<file path="config.mk">
export PLATFORM = ihp-sg13g2
export DESIGN_NAME = pipe_skid_reg
export DESIGN_NICKNAME = d
export VERILOG_FILES = /design/src/rtl/mips_pipe_pkg.sv /design/src/rtl/pipe_skid_entry.sv /design/src/rtl/pipe_skid_reg.sv
export SDC_FILE = /design/constraint.sdc
export NUM_CORES = 1
export LEC_CHECK = 0
export ABC_CLOCK_PERIOD_IN_PS = 4100
export BUFFER_PORTS_ARGS = -buffer_cell sg13g2_buf_2
export CAP_MARGIN = 10
export CORE_MARGIN = 20
export CORE_UTILIZATION = 55
export CTS_CLUSTER_SIZE = 7
export DETAILED_ROUTE_END_ITERATION = 8
export PLACE_DENSITY = 0.91
export SLEW_MARGIN = 25
export SYNTH_ARGS = -nofsm -noshare
export SYNTH_HDL_FRONTEND = slang
export SYNTH_SLANG_ARGS = --single-unit
</file>
<file path="constraint.sdc">
create_clock -name clk -period 4.1 [get_ports clk]
set_clock_uncertainty 0.2 [all_clocks]
set_input_delay 0.41 -clock clk [delete_from_list [all_inputs] [get_ports clk]]
set_output_delay 0.41 -clock clk [all_outputs]
set_load 0.02 [all_outputs]
</file>
<file path="src/rtl/mips_pipe_pkg.sv">
// Shared types and constants for the MIPS pipeline stage registers:
// skid-register state encoding, NOP bubble encoding and IF payload widths.
package mips_pipe_pkg;

  typedef enum logic [1:0] {
    EMPTY = 2'd0,
    FULL  = 2'd1,
    SKID  = 2'd2
  } pipe_state_e;

  localparam int IF_PC_W      = 32;
  localparam int IF_INSTR_W   = 32;
  localparam int IF_PAYLOAD_W = IF_PC_W + IF_INSTR_W;

  // sll $0,$0,0 is the canonical MIPS NOP, used as the flushed bubble
  localparam logic [IF_PAYLOAD_W-1:0] NOP_PAYLOAD = '0;

endpackage

</file>
<file path="src/rtl/pipe_skid_entry.sv">
// Single payload register with synchronous clear (priority) and load enable;
// used as the overflow entry of pipe_skid_reg.
module pipe_skid_entry #(
  parameter int                DATA_W  = 64,
  parameter logic [DATA_W-1:0] CLR_VAL = '0
) (
  input  logic              clk,
  input  logic              rst,
  input  logic              load,
  input  logic              clear,
  input  logic [DATA_W-1:0] d,
  output logic [DATA_W-1:0] q
);

  logic [DATA_W-1:0] q_d;
  logic [DATA_W-1:0] q_q;

  always_comb begin
    q_d = q_q;
    if (clear)     q_d = CLR_VAL;
    else if (load) q_d = d;
  end

  always_ff @(posedge clk or posedge rst) begin
    if (rst) q_q <= CLR_VAL;
    else     q_q <= q_d;
  end

  assign q = q_q;

endmodule

</file>
<file path="src/rtl/pipe_skid_reg.sv">
// Valid/ready pipeline stage register with one skid entry, flush and freeze.
// Define PIPE_STALL_CNT_EN to add the saturating freeze-cycle counter port stall_cnt.
module pipe_skid_reg
  import mips_pipe_pkg::*;
#(
  parameter int                DATA_W     = 64,
  parameter int                NUM_FREEZE = 2,
  parameter logic [DATA_W-1:0] FLUSH_VAL  = DATA_W'(NOP_PAYLOAD)
) (
  input  logic                  clk,
  input  logic                  rst,
  input  logic                  in_valid,
  output logic                  in_ready,
  input  logic [DATA_W-1:0]     in_data,
  output logic                  out_valid,
  input  logic                  out_ready,
  output logic [DATA_W-1:0]     out_data,
  input  logic                  flush,
  input  logic [NUM_FREEZE-1:0] freeze
`ifdef PIPE_STALL_CNT_EN
  ,
  output logic [15:0]           stall_cnt
`endif
);

  pipe_state_e       state_d, state_q;
  logic [DATA_W-1:0] main_d, main_q;
  logic [DATA_W-1:0] skid_q;
  logic              in_ready_d, in_ready_q;
  logic              skid_load, skid_clear;
  logic              freeze_any, in_fire, out_fire;

  // Handshakes are gated here so a frozen or flushing stage never transfers
  assign freeze_any = |freeze;
  assign in_ready   = in_ready_q & ~freeze_any & ~flush;
  assign out_valid  = (state_q != EMPTY) & ~freeze_any;
  assign in_fire    = in_valid & in_ready;
  assign out_fire   = out_valid & out_ready;
  assign out_data   = main_q;

  always_comb begin
    state_d    = state_q;
    main_d     = main_q;
    skid_load  = 1'b0;
    skid_clear = 1'b0;
    if (flush) begin
      state_d    = EMPTY;
      main_d     = FLUSH_VAL;
      skid_clear = 1'b1;
    end else if (!freeze_any) begin
      case (state_q)
        EMPTY: begin
          if (in_fire) begin
            state_d = FULL;
            main_d  = in_data;
          end
        end
        FULL: begin
          if (in_fire && out_fire) begin
            main_d = in_data;
          end else if (in_fire) begin
            state_d   = SKID;
            skid_load = 1'b1;
          end else if (out_fire) begin
            state_d = EMPTY;
          end
        end
        SKID: begin
          if (out_fire) begin
            state_d = FULL;
            main_d  = skid_q;
          end
        end
        default: state_d = EMPTY;
      endcase
    end
    // Registered ready: low only while both entries are occupied
    in_ready_d = (state_d != SKID);
  end

  always_ff @(posedge clk or posedge rst) begin
    if (rst) begin
      state_q    <= EMPTY;
      main_q     <= FLUSH_VAL;
      in_ready_q <= 1'b0;
    end else begin
      state_q    <= state_d;
      main_q     <= main_d;
      in_ready_q <= in_ready_d;
    end
  end

  pipe_skid_entry #(
    .DATA_W  (DATA_W),
    .CLR_VAL (FLUSH_VAL)
  ) u_skid (
    .clk   (clk),
    .rst   (rst),
    .load  (skid_load),
    .clear (skid_clear),
    .d     (in_data),
    .q     (skid_q)
  );

`ifdef PIPE_STALL_CNT_EN
  logic [15:0] stall_cnt_d, stall_cnt_q;

  // Counts frozen cycles only; flush deliberately leaves it alone
  always_comb begin
    stall_cnt_d = stall_cnt_q;
    if (freeze_any && (stall_cnt_q != 16'hFFFF)) stall_cnt_d = stall_cnt_q + 16'd1;
  end

  always_ff @(posedge clk or posedge rst) begin
    if (rst) stall_cnt_q <= 16'd0;
    else     stall_cnt_q <= stall_cnt_d;
  end

  assign stall_cnt = stall_cnt_q;
`endif

endmodule

</file>
# After elaboration in Yosys (flattened, before gate mapping)
# Index checks and enable logic that the tools add are counted.
# Widths: inputs -> output; s select.
word_totals:
  reg_bits: 131
  input_bits: 71
op_classes:
  n_eq_ne: 7
  mux: 22
  n_bitwise: 7
  n_reduce_logical: 7
op_table:
  columns: ["cell", "n"]
  rows:
  - ["$mux 64", 7]
  - ["$pmux 64 s3", 1]
  - ["$mux 2", 7]
  - ["$ne 3x3->1 const B", 3]
  - ["$mux 1", 6]
  - ["$pmux 2 s3", 1]
  - ["$and 1x1->1", 5]
  - ["$reduce_and 5->1", 1]
  - ["$ne 2x2->1 const B", 2]
  - ["$reduce_bool 2->1", 2]
  - ["$reduce_bool 4->1", 1]
  - ["$eq 2x1->1 const B", 1]
  - ["$eq 2x2->1 const B", 1]
  - ["$logic_not 2->1", 1]
  - ["$not 1->1", 2]
  - ["$reduce_or 2->1", 1]
  - ["$logic_and 1x1->1", 1]

# Depth between registers and ports, before layout
# Gate-level depths: netlist of run 1.
logic_depth:
  depth_word: 12
  ltp_mapped: 7
  ltp_nobuf: 4

# Hierarchy
# Synthesis of run 1 repeated with hierarchy kept, for this count alone.
unflattened:
  cells_unflattened: 1147
  area_unflattened_um2: 17965.6
modules_own_cells:
  columns: ["mod", "instances", "cells_per_inst", "area_each_um2"]
  rows:
  - ["pipe_skid_reg", 1, 869, 12360.9]
  - ["pipe_skid_entry", 1, 278, 5604.7]

# Worst setup path before layout of run 1
# OpenSTA, ideal clock, no wires.
synth_path:
  path_kind: "input port to output port"
  start: "in flush"
  end: "out in_ready"
  arrival_time_ns: 1.079
  t_required_ns: 3.490
  setup_slack_ns: 2.411
  cell_stages: 4
  path_cell_list: "buf_2 buf_1 buf_2 nor4_1"
synth_between:
  elab_chain_len: 2
synth_rtl:
  columns: ["item", "line_no", "rtl"]
  rows:
  - ["start, declared", "pipe_skid_reg.sv:18", "input logic flush,"]
  - ["$not 1->1", "pipe_skid_reg.sv:35", "assign in_ready = in_ready_q & ~freeze_any & ~flush;"]
  - ["$and 1x1->1", "pipe_skid_reg.sv:35", null]
  - ["end, declared", "pipe_skid_reg.sv:13", "output logic in_ready,"]
# Every way passes these cells.

# Worst setup path in the final report of run 1
layout_path:
  start: "reg state_q[0]"
  end: "reg main_q[12], in the netlist out_data[12]"
layout_between:
  elab_chain_len: 6
  word_cells_on_any_way: 15
  cone_classes: "eq/ne (5); mux (3); bitwise (2); reduce/logical (5)"
layout_rtl:
  columns: ["item", "line_no", "rtl"]
  rows:
  - ["start, declared", "pipe_skid_reg.sv:26", "pipe_state_e state_d, state_q;"]
  - ["start signal, assigned", "pipe_skid_reg.sv:87", "state_q <= state_d;"]
  - ["$reduce_bool 2->1", "pipe_skid_reg.sv:36", "assign out_valid = (state_q != EMPTY) & ~freeze_any;"]
  - ["$and 1x1->1", "pipe_skid_reg.sv:36", null]
  - ["$and 1x1->1", "pipe_skid_reg.sv:38", "assign out_fire = out_valid & out_ready;"]
  - ["$logic_and 1x1->1", "pipe_skid_reg.sv:59", "if (in_fire && out_fire) begin"]
  - ["$ne 3x3->1 (no line)", null, null]
  - ["$reduce_and 5->1 (no line)", null, null]
  - ["end signal, assigned", "pipe_skid_reg.sv:88", "main_q <= main_d;"]
  - ["end, declared", "pipe_skid_reg.sv:27", "logic [DATA_W-1:0] main_d, main_q;"]
# Parallel ways exist; a longest one is shown, timed or not. The select of a mux whose other input is x is not followed.
# A chain may end at the register's enable or synchronous reset.

==> impl_metrics.csv, run 1 <==
group,metric,value,unit
run_status,status,"finished with violations",
run_status,violations,"max-fanout violations",
sta,final_hold_viol_count,0,
routing,wirelength,24900,um
routing,wl_per_cell,28.1,um
pwr,irDropWorstVdd,1.94,mV
worst_setup_path,worstPathArrival,2.12,ns
floorplan,well_tap_count,0,
grt,antenna_found_initial,0,
finish,nNetsFinal,958,
routing,num_vias,5247,
synth,synthCells,657,
flow_run,cap_violations,0,
grt,grt_use_metal4,0,
sta,final-setup-viol-count,0,
routing,dr.pass1.iters,4,
floorplan,io_pins,137,
placement,dp_hpwl,18400,um
placement,port_buffers,136,
grt,grt_usage,0.0924,
clock_tree,h-tree-depth,5,
placement,gp_congestion,0.553,
sta,post-route-min-period,2.07,ns
sta,post-route-period-util,0.505,
sta,drv_fanout,1,
pwr,p_leak,551,nW
floorplan,fp.dieW,190,um
worst_setup_path,end_kind,"flip-flop",
worst_setup_path,startpoint,"state_q[0]$_DFF_PP0_",
grt,overflow,0,
worst_setup_path,crit_required,4.15,ns
grt,grt_max_degree,17,
hold_path,min_delay_path_depth,2,
floorplan,die_area,36200,um^2
worst_setup_path,cp_max_fo,8,
finish,drive_above_1_share,0.215,
worst_setup_path,startpoint_type,"flip-flop",
routing,drc,0,
finish,instances_no_fill,888,
grt,grtUsagemetal2,0.230,
routing,avgViaCountPerCell,5.91,
floorplan,initial_core_util,0.563,
grt,first_global_vias,5624,
sta,rsz0062_at_grt,"no",
pwr,p_per_area,236,nW/um^2
floorplan,coreArea,22100,um^2
placement,place_inst,830,
hold_path,hold_class,"in -> reg",
clock_tree,cts_setup_buffers,0,
grt,grt_first_pass_wirelength,38200,um
sta,worst_pin_slew,0.346,ns
finish,antenna_cells,0,
synth,yosys_warnings,1,
finish,multi_input_comb_area,5210,um^2
clock_tree,clk_latency,0.38,ns
synth,synth.avg_cell_area,18.9,um^2
floorplan,rows,39,
synth,yosysSeqAreaShare,0.516,
clock_tree,cts_buffers,49,
routing,drtAntennaViolNets,0,
synth,ys_types,22,
sta,setup_tns,0,ns
finish,regArea,6420,um^2
grt,grt-busiest-layer,"Metal2",
finish,fillerInstances,1012,
worst_setup_path,reg2reg_depth,7,
sta,max_freq,0.483,GHz
finish,layout_common_cells,"buf_2, dfrbpq_1, nor2b_1",
synth,synth_area,12400,um^2
floorplan,fp.dieH,190,um
clock_tree,cts_max_path_buffers,3,
worst_setup_path,path_class,"reg -> reg",
grt,grt_util_metal3,0.149,
sta,drv_slew,0,
clock_tree,cts_tree,"done",
routing,drt_iter0_drc,321,
worst_setup_path,reg2reg_slack,2.03,ns
hold_path,hp-start,"in_data[38]",
synth,synth-seq-cells,131,
clock_tree,clk_pin_slew_worst_paths,0.03,ns
synth,synth_fp_nets,728,
worst_setup_path,r2r-end,"out_data[12]$_DFFE_PP0P_",
finish,final_common_cell,"buf_2",
sta,timing.hold.ws,0.0425,ns
sta,slew_headroom,0.862,
hold_path,holdPathEnd,"u_skid.q[38]$_DFFE_PP0P_",
finish,syn_to_final_growth,21.8,%
worst_setup_path,reg2reg_from,"state_q[0]$_DFF_PP0_",
finish,post-route-util,0.686,
clock_tree,root_buffer,"buf_8",
clock_tree,cts.sinks,131,
[worst max path at each step]
stage	to	slack (ns)	depth (start not counted)
after global routing	out_data[3]$_DFFE_PP0P_	1.92	7
after global placement	out_data[10]$_DFFE_PP0P_	1.84	8
after floorplan	in_ready_q$_DFF_PP0_	1.04	1
after detailed placement	u_skid.q[48]$_DFFE_PP0P_	1.75	8
after CTS	out_data[12]$_DFFE_PP0P_	2.04	7
final	out_data[12]$_DFFE_PP0P_	2.03	7
[layer usage]
metal / up-vias / routed length, um
Metal5: - / 0
Metal4: 0 / 583
Metal2: 2388 / 13100
Metal1: 2740 / -
Metal3: 119 / 11200
[final cells by class]
cell class	instances	area share
flip-flops and latches	131	0.424
inverters	4	0.00144
clock buffers	49	0.0993
clock inverters	3	0.00108
repair buffers	231	0.131
multi-input cells	470	0.344
[registers in the layout, summed over array words and instances (netlist names)]
register / flops
u_skid.q: 64
state_q: 2
out_data: 64
in_ready_q: 1
[cells by family after synthesis]
logic type / Yosys count / synth area share
AO/OA/AOI/OAI: 72 / 0.0528
buffers and inverters: 56 / 0.0652
flip-flops: 131 / 0.516
multiplexers: 128 / 0.187
AND/OR/NAND/NOR: 270 / 0.179
[stage by stage]
step                      area (um^2)  total power, W  setup WS [ns]
after floorplan                 12400         0.00189           1.04
after global placement          13500         0.00195           1.84
after detailed placement        13500         0.00195           1.75
after CTS                       15000         0.00358           2.04
after global routing            15100         0.00366           1.92
final                           15100         0.00357           2.03
[power breakdown]
part	internal [W]	switching, W
logic	0.0000781	0.0000954
clock network	0.00116	0.000469
registers	0.00176	0.00000857
[timing repair]
action | in CTS | in global routing
endpoints found under the hold margin | 0 | 6
gates resized for setup | 0 | 0
hold buffers | 0 | 6
[critical path: stages, from the launching register on]
cell      delay [ns]
dfrbpq_1        0.18
buf_1           0.16
nand2b_1        0.08
a22oi_1         0.29
buf_1           0.32
buf_1           0.25
buf_1           0.26
mux2_1          0.22
[synthesized netlist by cell type, drive strengths merged]
cell	number	area, um^2
a21oi	67	608
and2	2	18.1
dfrbpq	131	6420
nand2	129	936
nor4	1	10.9
nor2	2	18.1
nand2b	3	27.2
a22oi	2	21.7
buf	52	789
or2	1	9.07
nand3	1	9.07
mux2	128	2330
nor2b	130	1180
inv	4	21.8
and3	1	12.7
o21ai	3	27.2
Note: power is estimated with default switching activity, not from simulation.
==> run 2, diff against run 1 <==
Settings changed: ABC_CLOCK_PERIOD_IN_PS 4100 to 2200.
Clock period 4.1 ns to 2.2 ns, I/O delays scaled along.
==> run 2 against run 1 <==
Critical path type unchanged. Critical path depth did not move. Via count rose by 5.6%. Combinational power rose by 130%. Sequential share of layout area fell by 3.1 points. The run still ends with max-fanout violations unresolved. Global-route usage rose by 0.63 points.
==> impl_metrics.csv, run 2 (synthesis gave the netlist of run 1 again) <==
group,metric,value,unit
clock_tree,root_buffer,"buf_8",
placement,gp_congestion,0.555,
clock_tree,clk_pin_slew_worst_paths,0.02,ns
hold_path,min_delay_path_depth,5,
grt,antenna_found_initial,0,
sta,post-route-min-period,1.80,ns
finish,syn_to_final_growth,31.2,%
clock_tree,cts.sinks,131,
worst_setup_path,crit_top_cell,"buf_1",
floorplan,initial_core_util,0.563,
grt,grtUsagemetal2,0.256,
pwr,p_leak,516,nW
worst_setup_path,crit_buf_inv,3,
routing,drt_iter0_drc,346,
routing,dr.pass1.iters,4,
grt,grt-busiest-layer,"Metal2",
sta,drv_slew,0,
finish,layout_common_cells,"buf_2, dfrbpq_1, nor2b_1",
hold_path,holdPathEnd,"state_q[1]$_DFF_PP0_",
floorplan,fp.dieH,190,um
worst_setup_path,reg2reg_depth,7,
pwr,p_total,0.00674,W
routing,num_vias,5542,
pwr,irDropWorstVdd,6.63,mV
worst_setup_path,r2r-end,"out_data[4]$_DFFE_PP0P_",
pwr,p_clk_frac,0.451,
sta,slew_headroom,0.892,
finish,nNetsFinal,1034,
routing,wl_per_cell,27.5,um
routing,wirelength,26500,um
pwr,p_per_area,413,nW/um^2
floorplan,well_tap_count,0,
clock_tree,cts_max_path_buffers,3,
worst_setup_path,cp_top_family,"buffers and inverters",
sta,post-route-period-util,0.818,
floorplan,coreArea,22100,um^2
flow_run,cap_violations,0,
sta,max_freq,0.556,GHz
run_status,violations,"max-fanout violations",
finish,regArea,6420,um^2
grt,grt_use_metal4,0.000989,
worst_setup_path,path_class,"reg -> reg",
routing,avgViaCountPerCell,5.75,
worst_setup_path,reg2reg_from,"state_q[1]$_DFF_PP0_",
routing,drc,0,
grt,grt_util_metal3,0.150,
pwr,p_comb_frac,0.059,
sta,final_hold_viol_count,0,
finish,drive_above_1_share,0.207,
grt,overflow,0,
finish,post-route-util,0.739,
placement,dp_hpwl,18600,um
finish,fillerInstances,872,
clock_tree,cts-resized-gates,0,
clock_tree,cts_buffers,49,
run_status,status,"finished with violations",
sta,setup_tns,0,ns
hold_path,hold_class,"in -> reg",
worst_setup_path,crit_required,2.24,ns
pwr,intPower,0.00565,W
finish,antenna_cells,0,
finish,multi_input_comb_area,5210,um^2
worst_setup_path,end_kind,"flip-flop",
worst_setup_path,worstPathArrival,1.84,ns
routing,drtAntennaViolNets,0,
hold_path,hp-start,"freeze[1]",
sta,timing.hold.ws,0.0421,ns
floorplan,io_pins,137,
worst_setup_path,startpoint_type,"flip-flop",
worst_setup_path,cp_cell_sequence,"nor2b_1 -> buf_1 -> buf_1 -> buf_1 -> nand2_1 -> a21oi_1 -> mux2_1",
pwr,p_switching,0.00109,W
grt,grt_max_degree,17,
worst_setup_path,startpoint,"state_q[1]$_DFF_PP0_",
floorplan,rows,39,
pwr,seq_power_share,0.490,
worst_setup_path,crit_path_max_incr_delay,0.28,ns
placement,port_buffers,136,
worst_setup_path,critPathSlowestCell,"nor2b_1",
pwr,switching_share,0.161,
grt,grt_first_pass_wirelength,41100,um
sta,final-setup-viol-count,0,
sta,rsz0062_at_grt,"no",
grt,grt_usage,0.0986,
sta,worst_pin_slew,0.271,ns
clock_tree,h-tree-depth,5,
clock_tree,clk_latency,0.37,ns
worst_setup_path,cp_max_fo,8,
sta,drv_fanout,1,
finish,final_common_cell,"buf_2",
clock_tree,cts_tree,"done",
floorplan,fp.dieW,190,um
floorplan,die_area,36200,um^2
grt,first_global_vias,5900,
worst_setup_path,reg2reg_slack,0.40,ns
[run 2: cell count changes in the layout (fill, tap and decap cells not counted), sizes merged]
cell / before / now
buf: 274 / 286
dlygate4sd3: 6 / 70
[run 2: per-layer routing]
metal | routed length (um) | up-vias
Metal4 | 691 | 0
Metal5 | 0 | -
Metal1 | - | 2889
Metal2 | 14500 | 2518
Metal3 | 11200 | 135
[run 2: worst max path at each step]
stage | end | slack [ns] | cells past startpoint
detailed placement | out_data[2]$_DFFE_PP0P_ | 0.46 | 7
global placement | out_data[3]$_DFFE_PP0P_ | 0.52 | 7
finish | out_data[4]$_DFFE_PP0P_ | 0.40 | 7
CTS | out_data[8]$_DFFE_PP0P_ | 0.45 | 7
floorplan | in_ready_q$_DFF_PP0_ | 0.43 | 1
global route | out_data[2]$_DFFE_PP0P_ | 0.29 | 7
[run 2: tightest hold or removal path: stages]
cell and delay, ns:
buf_2 0.06, nor2_2 0.06, and3_2 0.11, a22oi_1 0.08
nor2_1 0.04
[run 2: layout make-up]
| cell class | count | area share |
|---|---|---|
| sequential | 131 | 0.393 |
| multi-input combinational | 470 | 0.319 |
| timing repair buffer | 307 | 0.193 |
| clock buffer | 49 | 0.0922 |
| inverter | 4 | 0.00145 |
| clock inverter | 3 | 0.00100 |
[run 2: what timing repair did]
action                    in CTS  in global routing
hold buffers                  70                  0
setup buffers                  0                  0
hold endpoints to repair     131                  0
[run 2: power groups by stage]
stage / sequential, W / clock, W / combinational [W]
2_1_floorplan: 0.00335 / 0 / 0.000170
3_3_place_gp: 0.00332 / 0 / 0.000310
3_5_place_dp: 0.00332 / 0 / 0.000317
4_1_cts: 0.00330 / 0.00305 / 0.000396
5_1_grt: 0.00330 / 0.00319 / 0.000431
6_report: 0.00330 / 0.00304 / 0.000400
[run 2: metrics by stage]
step	cell area [um^2]	setup WS (ns)	std cells
after CTS	16300	0.449	964
after global placement	13700	0.525	842
after global routing	16300	0.292	964
after detailed placement	13700	0.465	842
final	16300	0.401	964
after floorplan	12400	0.426	657
==> run 3, diff against run 2 <==
Settings changed: ABC_CLOCK_PERIOD_IN_PS 2200 to 1600, CORE_UTILIZATION 55 to 51, PLACE_DENSITY 0.91 to 0.88.
Clock period 2.2 ns to 1.6 ns, I/O delays scaled along.
==> run 3 against run 2 <==
The flow still finishes with violations (max-fanout violations). Largest power group unchanged. Sequential share of layout area down 0.43 points. Clock power up 38%. Design area up 1.1%. Routed wire length up 3.5%. Non-clock buffer count up 13. Cell count up 1.3%. First-iteration DRC count down 10%. Critical path depth up 1. Sequential power up 38%.
==> impl_metrics.csv, run 3 (synthesis gave the netlist of run 1 again) <==
group,metric,value,unit
run_status,status,"finished with violations",
run_status,violations,"max-fanout violations",
routing,drtAntennaViolNets,0,
placement,port_buffers,136,
routing,wirelength,27400,um
grt,overflow,0,
worst_setup_path,startpoint,"in_valid",
floorplan,well_tap_count,0,
routing,dr.pass1.iters,4,
finish,antenna_cells,0,
sta,final_hold_viol_count,0,
sta,drv_slew,0,
finish,final_common_cell,"buf_2",
routing,avgViaCountPerCell,5.78,
worst_setup_path,cp_max_fo,8,
worst_setup_path,path_class,"in -> reg",
sta,post-route-min-period,1.55,ns
finish,syn_to_final_growth,32.7,%
worst_setup_path,crit_buf_inv,4,
clock_tree,h-tree-depth,5,
pwr,irDropWorstVdd,11.0,mV
clock_tree,root_buffer,"buf_8",
floorplan,die_area,38500,um^2
grt,first_global_vias,5943,
sta,rsz0062_at_grt,"no",
floorplan,io_pins,137,
clock_tree,cts_tree,"done",
worst_setup_path,crit_path_max_incr_delay,0.36,ns
sta,setup_tns,0,ns
hold_path,hp-start,"in_data[59]",
placement,dp_hpwl,19100,um
sta,drv_fanout,1,
worst_setup_path,crit_required,1.64,ns
hold_path,hold_class,"in -> reg",
worst_setup_path,end_kind,"flip-flop",
flow_run,cap_violations,0,
clock_tree,cts.sinks,131,
finish,nNetsFinal,1047,
routing,drt_iter0_drc,310,
worst_setup_path,reg2reg_depth,6,
floorplan,coreArea,23500,um^2
worst_setup_path,reg2reg_slack,0.09,ns
finish,layout_common_cells,"buf_2, dfrbpq_1, nor2b_1, nand2_1, mux2_1",
floorplan,fp.dieH,196,um
worst_setup_path,worstPathArrival,1.59,ns
routing,wl_per_cell,28.0,um
worst_setup_path,cp_top_family,"buffers and inverters",
floorplan,fp.dieW,196,um
sta,final-setup-viol-count,0,
hold_path,min_delay_path_depth,3,
worst_setup_path,critPathSlowestCell,"dlygate4sd3_1",
routing,drc,0,
finish,drive_above_1_share,0.220,
floorplan,initial_core_util,0.529,
pwr,p_per_area,564,nW/um^2
placement,place_inst,852,
hold_path,holdPathEnd,"u_skid.q[59]$_DFFE_PP0P_",
grt,grt_usage,0.0949,
clock_tree,clk_pin_slew_worst_paths,0.02,ns
clock_tree,clk_latency,0.37,ns
worst_setup_path,reg2reg_from,"state_q[1]$_DFF_PP0_",
routing,num_vias,5647,
grt,antenna_found_initial,0,
clock_tree,cts_max_path_buffers,3,
floorplan,rows,40,
worst_setup_path,startpoint_type,"input port",
worst_setup_path,cp_cell_sequence,"dlygate4sd3_1 -> buf_2 -> and2_1 -> and3_2 -> a22oi_1 -> buf_4 -> buf_1 -> mux2_1",
sta,worst_pin_slew,0.238,ns
grt,grt_max_degree,17,
finish,fillerInstances,997,
placement,gp_congestion,0.545,
finish,instances_no_fill,977,
sta,post-route-period-util,0.967,
worst_setup_path,r2r-end,"out_data[57]$_DFFE_PP0P_",
grt,grt_first_pass_wirelength,42100,um
sta,max_freq,0.647,GHz
sta,slew_headroom,0.905,
pwr,p_leak,591,nW
clock_tree,cts_buffers,49,
-- run 3: changes by cell type in the layout (fill, tap and decap cells not counted), sizes merged --
cell / previous run / this run
dlygate4sd3: 70 / 73
buf: 286 / 296
-- run 3: worst max-delay path by stage --
stage | endpoint | slack [ns] | cells after the start
floorplan | u_skid.q[0]$_DFFE_PP0P_ | 0.40 | 6
global placement | out_data[59]$_DFFE_PP0P_ | 0.10 | 7
detailed placement | out_data[60]$_DFFE_PP0P_ | 0.07 | 7
CTS | in_ready | 0.06 | 5
global route | out_data[60]$_DFFE_PP0P_ | 0.01 | 8
finish | out_data[57]$_DFFE_PP0P_ | 0.05 | 8
-- run 3: tightest hold or removal path: stages --
cell,delay [ns]
dlygate4sd3_1,0.34
buf_2,0.08
mux2_1,0.09
-- run 3: cell type report --
class                   count  area [um^2]  area share
inverters                   4         27.2     0.00165
multi-input cells         470         5210       0.316
clock inverters             3         16.3    0.000990
clock buffers              49         1500      0.0912
repair buffers            320         3320       0.201
flip-flops and latches    131         6420       0.389
-- run 3: per-stage QoR --
stage,hold slack [ns],power [W],worst slack [ns],util,instance area [um^2]
2_1_floorplan,0.0912,0.00483,0.395,-,12400
3_3_place_gp,0.147,0.00501,0.102,0.586,13800
3_5_place_dp,0.164,0.00502,0.0657,0.586,13800
4_1_cts,0.134,0.00930,0.0638,0.701,16500
5_1_grt,0.135,0.00954,0.00992,0.702,16500
6_report,0.162,0.00930,0.0533,0.702,16500
-- run 3: layer usage --
layer	track usage	routed length, um	vias up
Metal1	-	-	2909
Metal2	0.244	14600	2608
Metal3	0.146	11900	128
Metal4	0.000574	790	2
Metal5	0	61	-
-- run 3: power by group --
group | internal, W | total [W] | switching (W)
Clock | 0.00296 | 0.00419 | 0.00123
Sequential | 0.00452 | 0.00454 | 0.0000223
Combinational | 0.000301 | 0.000572 | 0.000271
Total | 0.00778 | 0.00930 | 0.00152
-- run 3: repair_timing --
action	4_1_cts	5_1_grt
hold buffers	73	0
resized for setup	0	3
setup endpoints to repair	0	2
setup buffers	0	0
hold endpoints to repair	147	0
